## config.mk

```make
export PLATFORM = asap7
export DESIGN_NAME = pdm_demod_flat
export DESIGN_NICKNAME = d
export VERILOG_FILES = /design/src/rtl/pdm_pkg.sv /design/src/rtl/pdm_demod_if.sv /design/src/rtl/pdm_sync2.sv /design/src/rtl/pdm_demod.sv /design/src/flat_wrapper.sv
export SDC_FILE = /design/constraint.sdc
export NUM_CORES = 1
export LEC_CHECK = 0
export BUFFER_PORTS_ARGS = -buffer_cell BUFx4_ASAP7_75t_R
export CORE_ASPECT_RATIO = 1.4
export CORE_MARGIN = 1.2
export CORE_UTILIZATION = 45
export CORNER = TC
export DETAILED_ROUTE_END_ITERATION = 10
export GPL_TIMING_DRIVEN = 0
export PLACE_DENSITY = 0.74
export SYNTH_ARGS = -nofsm -noshare
export SYNTH_HDL_FRONTEND = slang
export SYNTH_SLANG_ARGS = --single-unit
export TNS_END_PERCENT = 10
```

## constraint.sdc

```tcl
# times in ps, capacitances in fF
create_clock -name clk -period 365 [get_ports clk]
set_clock_uncertainty 10 [all_clocks]
set_input_delay 54.75 -clock clk [delete_from_list [all_inputs] [get_ports clk]]
set_output_delay 54.75 -clock clk [all_outputs]
set_load 2 [all_outputs]
```

## src/rtl/pdm_pkg.sv

```systemverilog
// Shared PDM constants and sample type. Used by the modulator, the saw/sine
// generators and the demodulator.
package pdm_pkg;
  localparam int PDM_WIDTH    = 10;
  localparam int PDM_DEC_LOG2 = 10;

  typedef logic [PDM_WIDTH-1:0] pdm_sample_t;
endpackage

```

## src/rtl/pdm_demod_if.sv

```systemverilog
// Demodulator bus: count enable and PDM bit in, decoded sample and strobes out.
interface pdm_demod_if
  import pdm_pkg::*;
#(
  parameter int WIDTH = PDM_WIDTH
);
  logic             en;
  logic             pdm_in;
  logic [WIDTH-1:0] sample;
  logic             sample_valid;
  logic             overrange;

  modport master (output en, pdm_in, input sample, sample_valid, overrange);
  modport slave  (input en, pdm_in, output sample, sample_valid, overrange);
endinterface

```

## src/rtl/pdm_sync2.sv

```systemverilog
// Two-flop synchroniser with async active-low clear, for pin and button inputs.
module pdm_sync2 (
  input  logic clk,
  input  logic rst_n,
  input  logic d,
  output logic q
);
  logic s1;

  always_ff @(posedge clk or negedge rst_n) begin
    if (!rst_n) begin
      s1 <= 1'b0;
      q  <= 1'b0;
    end else begin
      s1 <= d;
      q  <= s1;
    end
  end
endmodule

```

## src/rtl/pdm_demod.sv

```systemverilog
// Integrate-and-dump PDM decoder: counts ones over 2^DEC_LOG2 enabled clocks.
// Define PDM_DEMOD_SMOOTH_EN to average the last four window results.
module pdm_demod
  import pdm_pkg::*;
#(
  parameter int WIDTH    = PDM_WIDTH,
  parameter int DEC_LOG2 = PDM_DEC_LOG2
) (
  input logic        clk,
  input logic        rst_n,
  pdm_demod_if.slave bus
);
  localparam int SHIFT = DEC_LOG2 - WIDTH;

  generate
    if (DEC_LOG2 < WIDTH) begin : g_bad_params
      $error("pdm_demod: DEC_LOG2 must be >= WIDTH");
    end
  endgenerate

  logic                s2;
  logic [DEC_LOG2-1:0] win_cnt;
  logic [DEC_LOG2:0]   ones_acc;
  logic [DEC_LOG2:0]   total;
  logic [WIDTH:0]      scaled;
  logic                close;
  logic                sat;
  logic [WIDTH-1:0]    sat_val;
  logic [WIDTH-1:0]    next_sample;
  logic [WIDTH-1:0]    sample_q;
  logic                valid_q;
  logic                over_q;

  pdm_sync2 u_sync (
    .clk   (clk),
    .rst_n (rst_n),
    .d     (bus.pdm_in),
    .q     (s2)
  );

  // The last bit of a window is folded in combinationally so the dump and the
  // clear of the accumulator happen on the same edge.
  assign close   = bus.en & (&win_cnt);
  assign total   = ones_acc + {{DEC_LOG2{1'b0}}, s2};
  assign scaled  = (WIDTH+1)'(total >> SHIFT);
  assign sat     = scaled[WIDTH];
  assign sat_val = sat ? '1 : scaled[WIDTH-1:0];

`ifdef PDM_DEMOD_SMOOTH_EN
  // Four-tap history: the newest entry is sat_val itself, the three older ones
  // are held here, so the average includes the current window without delay.
  logic [2:0][WIDTH-1:0] hist;
  logic [WIDTH+1:0]      sum;

  always_comb begin
    sum = {2'b00, sat_val} + {2'b00, hist[0]} + {2'b00, hist[1]} + {2'b00, hist[2]};
    next_sample = WIDTH'(sum >> 2);
  end

  always_ff @(posedge clk or negedge rst_n) begin
    if (!rst_n) begin
      hist <= '0;
    end else if (close) begin
      hist <= {hist[1], hist[0], sat_val};
    end
  end
`else
  assign next_sample = sat_val;
`endif

  always_ff @(posedge clk or negedge rst_n) begin
    if (!rst_n) begin
      win_cnt  <= '0;
      ones_acc <= '0;
      sample_q <= '0;
      valid_q  <= 1'b0;
      over_q   <= 1'b0;
    end else begin
      valid_q <= 1'b0;
      over_q  <= 1'b0;
      if (bus.en) begin
        win_cnt  <= win_cnt + DEC_LOG2'(1);
        ones_acc <= close ? '0 : total;
        if (close) begin
          sample_q <= next_sample;
          valid_q  <= 1'b1;
          over_q   <= sat;
        end
      end
    end
  end

  assign bus.sample       = sample_q;
  assign bus.sample_valid = valid_q;
  assign bus.overrange    = over_q;
endmodule
```

## src/flat_wrapper.sv

```systemverilog
// flat-port wrapper written by rule: the top's interface ports become plain ports
module pdm_demod_flat import pdm_pkg::*;
#(
  parameter int WIDTH    = PDM_WIDTH,
  parameter int DEC_LOG2 = PDM_DEC_LOG2
)
  (clk, rst_n, bus_en, bus_pdm_in, bus_sample, bus_sample_valid, bus_overrange);
  pdm_demod_if #(.WIDTH(WIDTH)) bus_i ();
  input logic clk;
  input logic rst_n;
  input wire logic [$bits(bus_i.en)-1:0] bus_en;
  input wire logic [$bits(bus_i.pdm_in)-1:0] bus_pdm_in;
  output wire logic [$bits(bus_i.sample)-1:0] bus_sample;
  output wire logic [$bits(bus_i.sample_valid)-1:0] bus_sample_valid;
  output wire logic [$bits(bus_i.overrange)-1:0] bus_overrange;
  assign bus_i.en = bus_en;
  assign bus_i.pdm_in = bus_pdm_in;
  assign bus_sample = bus_i.sample;
  assign bus_sample_valid = bus_i.sample_valid;
  assign bus_overrange = bus_i.overrange;
  pdm_demod #(.WIDTH(WIDTH), .DEC_LOG2(DEC_LOG2)) u_core (.clk(clk), .rst_n(rst_n), .bus(bus_i));
endmodule
```

Yosys cells after proc, flatten, opt, wreduce, memory -nomap -nowiden. Cells that the tools add are included.

Bits in registers: 35. Output and inout bits: 12. Input port bits: 4.

Muxes and demuxes: 6. $add $sub $neg: 2. Bitwise logic cells: 1. Reductions and logical operators: 2.

Operators with widths (count): 11-bit by 1-bit adder with 11-bit output (1); 11-bit two-way mux (1); 10-bit by 1-bit adder with 10-bit output, second input constant (1); 10-bit two-way mux (1); 10-bit AND reduction (1); 1-bit two-way mux (4); 2-bit AND reduction (1); 1-bit bitwise AND (1).

Depth between registers and ports, before layout. Gate-level depths: netlist of the first run.

Depth in word-level cells: 4. Gate-level depth with buffers: 7. Depth with buffers taken out: 6.

Hierarchy. From an unflattened synthesis of the first run, not the netlist that was laid out.

Cell total of the unflattened synthesis: 172. Area total of the unflattened synthesis: 26.492 µm².

Modules (own cells, without submodules): pdm_demod (instances 1, area each 25.544 µm², cells an instance 167, sequential area each 12.510 µm²); pdm_sync2 (instances 1, area each 0.948 µm², cells an instance 5, sequential area each 0.758 µm²).

Least setup slack after synthesis of the first run. OpenSTA, ideal clock, no wires.

Path kind: register -> register. Start point: reg u_core.ones_acc[1]. End point: reg u_core.sample_q[0] (netlist: u_core.bus.sample[0]). Required time: 331.5 ps. Stages on the path, launching flop included: 6. Arrival: 271.3 ps. Library setup time: 23.5 ps. Slack: 60.1 ps. Cell sequence: DFFASRHQNx1 -> OR4x2 -> OR4x2 -> OA21x2 -> OA211x2 -> AOI21x1.

Longest elaborated chain between the ends: 2.

RTL lines: from (decl) (line pdm_demod.sv:23) `logic [DEC_LOG2:0] ones_acc;`; from (signal assigned) (line pdm_demod.sv:83) `ones_acc <= close ? '0 : total;`; 11-bit by 1-bit adder with 11-bit output (line pdm_demod.sv:44) `assign total = ones_acc + {{DEC_LOG2{1'b0}}, s2};`; 10-bit two-way mux (line pdm_demod.sv:47) `assign sat_val = sat ? '1 : scaled[WIDTH-1:0];`; to (signal assigned) (line pdm_demod.sv:85) `sample_q <= next_sample;`; to (decl) (line pdm_demod.sv:30) `logic [WIDTH-1:0] sample_q;`.

Every way passes these cells. A chain may end at the register's enable or synchronous reset.

Final worst setup path of the first run.
Start point: reg u_core.u_sync.q. End point: reg u_core.sample_q[5] (netlist: u_core.bus.sample[5]).

Longest elaborated chain between the ends: 2.

RTL lines: from (decl) (line pdm_sync2.sv:6) `output logic q`; from (signal assigned) (line pdm_sync2.sv:13) `q <= 1'b0;`; from (signal assigned) (line pdm_sync2.sv:16) `q <= s1;`; 11-bit by 1-bit adder with 11-bit output (line pdm_demod.sv:44); 10-bit two-way mux (line pdm_demod.sv:47).

Every way passes these cells.

==> results of run 1 <==
critical path, stage by stage, from the launching register on:
cell and delay [ps]:
DFFASRHQNx1 66, BUFx6f 25, OR4x2 51, OR4x2 60, OA21x2 38, NOR2x1 24, OA21x2 29
layer usage:
| metal | vias up | part of all wire | global-route usage |
|---|---|---|---|
| M5 | 0 | 0.024 | 0.0196 |
| M6 | 0 | 0 | 0 |
| M3 | 58 | 0.55 | 0.118 |
| M7 | - | 0 | 0 |
| M2 | 917 | 0.35 | 0.0960 |
| M1 | 652 | - | - |
| M4 | 11 | 0.073 | 0.0223 |
cells in the mapped netlist (all sizes together):
cell and n:
OAI21 11, OAI22 1, TIEHI 1, DFFASRHQN 35
BUF 7, NOR2 4, NAND2 11, AOI21 5
XOR2 8, OR4 6, INV 19, OA21 14
AO21 10, XNOR2 4, NOR3 2, AOI211 1
OR3 11, OA211 5, AND2 3, OR5 3
AND3 3, OR2 6
flip-flops by register name, indices dropped and copies added (netlist names):
register and count:
u_core.win_cnt 10, u_core.bus.sample 10, u_core.u_sync.s1 1, u_core.bus.overrange 1
u_core.bus.sample_valid 1, u_core.ones_acc 11, u_core.u_sync.q 1
per-stage QoR:
step                instance area, um^2  hold slack, ps
floorplan                          28.1            23.6
global placement                   31.5            37.2
detailed placement                 31.5            37.2
CTS                                32.4           0.318
global route                       32.5            4.41
finish                             32.5            9.57
worst min path at each step:
stage	slack [ps]	cells past startpoint	start	to
after CTS	0.3	1	rst_n	u_core.win_cnt[5]
after global routing	4	2	bus_pdm_in	u_core.u_sync.s1
after detailed placement	37	1	u_core.u_sync.s1	u_core.u_sync.q
after floorplan	24	0	rst_n	u_core.bus.overrange
after global placement	37	1	u_core.u_sync.s1	u_core.u_sync.q
final	10	2	bus_pdm_in	u_core.u_sync.s1
power breakdown:
part	leakage, nW	internal, mW	switching (mW)
combinational	14.7	0.0657	0.0427
clock	0.964	0.0356	0.0389
sequential	6.32	0.147	0.0422
layout make-up:
cell class              count  area [um^2]  share of cell area
flip-flops and latches     35         13.3               0.409
tie cells                  35         1.53              0.0472
clock inverters             1       0.0729             0.00225
multi-input cells         108         11.9               0.365
inverters                  19        0.846              0.0261
repair buffers             16         1.57              0.0485
well taps                  66         1.92              0.0593
clock buffers               7        0.744              0.0229
plain buffers               7        0.642              0.0198
cell families (layout without fill, tap and decap cells):
logic type             count (synthesis)  count (layout)  share of synthesized area
AND/OR/NAND/NOR                       49              49                      0.182
AO/OA/AOI/OAI                         47              47                      0.190
flip-flops                            35              35                      0.498
buffers and inverters                 26              50                     0.0558
XOR/XNOR                              12              12                     0.0722
other                                  1              35                    0.00164
what timing repair did:
item,CTS,global route
hold endpoints to repair,1,13
hold buffers,1,1
gates resized for setup,0,0
==> results.py, run 1 <==
metrics = {
    "status": {
        "status": "finished clean",
    },
    "drt": {
        "drt_pre_antenna_iters": 2,
        "wl_m3_um": 223,
        "wl_m4_um": 30,
        "drc_errors": 0,
        "drtIter0Drc": 26,
        "ant_nets": 0,
        "detail_route.wl_per_cell_um": 1.39,
        "dr_total_vias": 1638,
        "finalWirelength_um": 409,
        "vias_per_cell": 5.57,
        "wl_m2_um": 145,
    },
    "placed_design": {
        "io_buffers": 14,
        "place.gp.congestion": 0.498,
        "dp_cells": 284,
        "dp_slack_ps": 47.0,
        "dp_hpwl_um": 301,
    },
    "worst_setup_path": {
        "critPathKind": "flip-flop to flip-flop",
        "crit_end": "u_core.bus.sample[5]",
        "worstSetupEndpointType": "flip-flop",
        "r2r_cells": 6,
        "timing.rr.end": "u_core.bus.sample[5]",
        "worstPathRequired_ps": 391,
        "reg2reg_slack_ps": 42,
        "critPathLaunch": "u_core.u_sync.q",
        "arrival_ps": 350,
        "crit_path_max_fanout": 7,
        "critPathLaunchType": "flip-flop",
        "r2r-start": "u_core.u_sync.q",
    },
    "synth": {
        "yosysWarnings": 1,
        "yosysTopAreaCell": "DFFASRHQNx1",
        "syn-cell-area_um2": 26.7,
        "syn_area_per_cell_um2": 0.157,
        "yosysTopAreaCellShare": 0.498,
        "ys_ff_latch": 35,
        "synthDistinctLibCells": 30,
        "synth-seq-area-share": 0.498,
        "netlist_top_cells_area": "DFFASRHQNx1 (50%), OA21x2 (5.4%), OAI21x1 (4.8%), XOR2x2 (4.8%), OR3x1 (3.6%)",
        "synthCells": 170,
    },
    "timing": {
        "hold_viol": 0,
        "period_share": 0.886,
        "slew_viol_final": 0,
        "slew_headroom": 0.728,
        "period_needed_ps": 323,
        "finalSetupViolations": 0,
        "setup_tns_ps": 0,
        "fmax_mhz": 3090,
        "rsz0062_at_grt": "false",
        "fin_ws_ps": 41.6,
        "tightestPinTransition_ps": 87.2,
    },
    "power_and_ir_drop": {
        "p_leak_nw": 22.0,
        "finalPower_mw": 0.372,
        "p_per_area_nw_per_um2": 11500,
        "vdd_drop_max_uv": 1830,
    },
    "clock_network": {
        "clkTransAtPathRegs_ps": 36,
        "cts_max_level": 2,
        "clkLatencyLatePin_ps": 53,
        "cts_tree": "done",
        "cts_sinks": 35,
        "root_buffer": "BUFx2",
        "cts_buffers": 5,
        "clockBufferDepth": 2,
        "cts_setup_buffers": 0,
    },
    "floorplan": {
        "die_h_um": 11.5,
        "num_rows": 33,
        "initial_core_util": 0.465,
        "die_area_um2": 102,
        "io_pins": 16,
        "die_w_um": 8.90,
        "coreArea_um2": 57.3,
    },
    "final_layout": {
        "postLayoutCoreUtil": 0.567,
        "final_layout_size_suffix_gt1_frac": 0.333,
        "fin_cells": 294,
        "mostFrequentLayoutCells": "DFFASRHQNx1 (35), TIEHIx1 (35), INVx1 (18)",
        "fillerInstances": 318,
        "area_growth_syn_to_layout_pct": 21.8,
        "fin_nets": 231,
        "num_antenna_cells": 0,
    },
    "hold_path": {
        "hold_path_class": "input pin to flip-flop",
    },
    "global_route": {
        "grt_max_degree": 36,
        "grt_usage": 0.0527,
        "grt-ovfl-total": 0,
        "grt_pass1_vias": 1621,
        "grt_pass1_wl_um": 703,
    },
    "flow_run": {
        "max_cap_violations": 0,
    },
}
Power figures use the tool's default switching activity.
==> inputs of run 2 (changes only) <==
Settings changed: CTS_CLUSTER_SIZE set to 28, MAX_ROUTING_LAYER set to M5.
==> run 2 against run 1 <==
  * Routed wire length is 1.2% lower
  * Sequential power hardly changed
  * Setup slack hardly changed
  * Largest power group unchanged
  * Highest routed layer unchanged
==> results.py, run 2 (synthesis results as in run 1) <==
metrics = {
    "status": {
        "status": "finished clean",
    },
    "worst_setup_path": {
        "timing.rr.end": "u_core.bus.sample[5]",
        "worstSetupEndpointType": "flip-flop",
        "critPathLaunchType": "flip-flop",
        "worstPathCellList": "BUFx6f, OR4x2, OR4x2, OA21x2, NOR2x1, OA21x2",
        "worstPathRequired_ps": 391,
        "crit_path_max_incr_delay_ps": 66,
        "crit_path_max_fanout": 7,
        "critPathKind": "flip-flop to flip-flop",
        "arrival_ps": 350,
        "critPathLaunch": "u_core.u_sync.q",
        "cp_slowest_cell": "DFFASRHQNx1",
        "r2r-start": "u_core.u_sync.q",
        "reg2reg_slack_ps": 42,
        "r2r_cells": 6,
    },
    "final_layout": {
        "mostFrequentLayoutCells": "DFFASRHQNx1 (35), TIEHIx1 (35), INVx1 (18)",
        "fin_nets": 231,
        "final_layout_size_suffix_gt1_frac": 0.333,
        "largest_register": "u_core.ones_acc",
        "area_growth_syn_to_layout_pct": 21.8,
        "largest_reg_flops": 11,
        "fillerInstances": 318,
        "num_antenna_cells": 0,
        "fin_cells": 294,
    },
    "drt": {
        "wl_m2_um": 144,
        "dr_total_vias": 1625,
        "wl_m4_um": 29,
        "drt_pre_antenna_iters": 2,
        "finalWirelength_um": 404,
        "drtIter0Drc": 21,
        "wl_m3_um": 220,
        "vias_per_cell": 5.53,
        "ant_nets": 0,
        "drc_errors": 0,
        "detail_route.wl_per_cell_um": 1.37,
    },
    "global_route": {
        "grt_max_degree": 36,
        "grt-ovfl-total": 0,
        "grt_pass1_vias": 1616,
        "grt_usage": 0.0689,
        "grt_pass1_wl_um": 704,
    },
    "placed_design": {
        "dp_hpwl_um": 301,
        "place.gp.congestion": 0.502,
        "dp_cells": 284,
        "io_buffers": 14,
        "dp_slack_ps": 46.9,
    },
    "timing": {
        "rsz0062_at_grt": "false",
        "hold_viol": 0,
        "period_share": 0.886,
        "slew_headroom": 0.723,
        "finalSetupViolations": 0,
        "tightestPinTransition_ps": 88.6,
        "fin_ws_ps": 41.6,
        "fmax_mhz": 3090,
        "period_needed_ps": 323,
        "slew_viol_final": 0,
        "setup_tns_ps": 0,
    },
    "clock_network": {
        "cts_max_level": 2,
        "cts_buffers": 5,
        "clkLatencyLatePin_ps": 53,
        "root_buffer": "BUFx2",
        "cts_sinks": 35,
        "clkTransAtPathRegs_ps": 34,
        "cts_setup_buffers": 0,
        "clockBufferDepth": 2,
        "cts_tree": "done",
    },
    "hold_path": {
        "worstHoldPathCells": 2,
        "hold_path_class": "input pin to flip-flop",
        "min-delay-start": "bus_pdm_in",
        "whs_endpoint": "u_core.u_sync.s1",
    },
    "flow_run": {
        "max_cap_violations": 0,
    },
    "power_and_ir_drop": {
        "vdd_drop_max_uv": 1830,
        "p_per_area_nw_per_um2": 11400,
        "finalPower_mw": 0.371,
        "p_leak_nw": 22.0,
    },
    "floorplan": {
        "die_h_um": 11.5,
        "die_w_um": 8.90,
        "coreArea_um2": 57.3,
        "die_area_um2": 102,
        "num_rows": 33,
        "initial_core_util": 0.465,
        "io_pins": 16,
    },
}
## run 2: cell counts in the layout (fill, tap and decap cells not counted)
Identical to the previous run, type by type.
## run 2: worst max path at each step
stage	end	slack, ps	cells past startpoint
after floorplan	u_core.bus.sample[0]	60	5
after global placement	u_core.bus.sample[4]	48	5
after detailed placement	u_core.bus.sample[3]	47	5
after CTS	u_core.bus.sample[5]	40	6
after global routing	u_core.bus.sample[5]	33	6
final	u_core.bus.sample[5]	42	6
## run 2: timing repair
item	CTS	global route
hold buffers	1	1
resized for setup	0	0
endpoints found under the hold margin	1	13
## run 2: worst max-delay path: cells and delay by family, from the launching register on
family          cells  cell delay, ps
compound gates      2              67
buf+inv             1              25
flops               1              66
simple gates        3             136
## run 2: final cells by class
type	count	area [um^2]	share of cell area
sequential	35	13.3	0.409
multi-input combinational	108	11.9	0.365
tap	66	1.92	0.0593
timing repair buffer	16	1.57	0.0485
tie	35	1.53	0.0472
inverter	19	0.846	0.0261
clock buffer	7	0.744	0.0229
buffer	7	0.642	0.0198
clock inverter	1	0.0729	0.00225
## run 2: stage by stage
step	cell area [um^2]	utilization	hold WS [ps]
final	32.5	0.567	10.5
after global routing	32.5	0.567	4.42
after CTS	32.4	0.566	0.316
after detailed placement	31.5	0.550	37.2
after global placement	31.5	0.550	37.2
after floorplan	28.1	-	23.6
## run 2: power breakdown
part | switching, mW | internal [mW]
logic | 0.0425 | 0.0657
registers | 0.0419 | 0.147
clock network | 0.0385 | 0.0356
## run 2: routing by layer
layer  global-route usage  vias to the layer above  share of wire
M3                  0.118                       54           0.54
M1                      -                      652              -
M7                      -                        -              0
M6                      -                        0              0
M4                 0.0227                       11          0.072
M2                 0.0956                      908           0.36
M5                 0.0196                        0          0.025
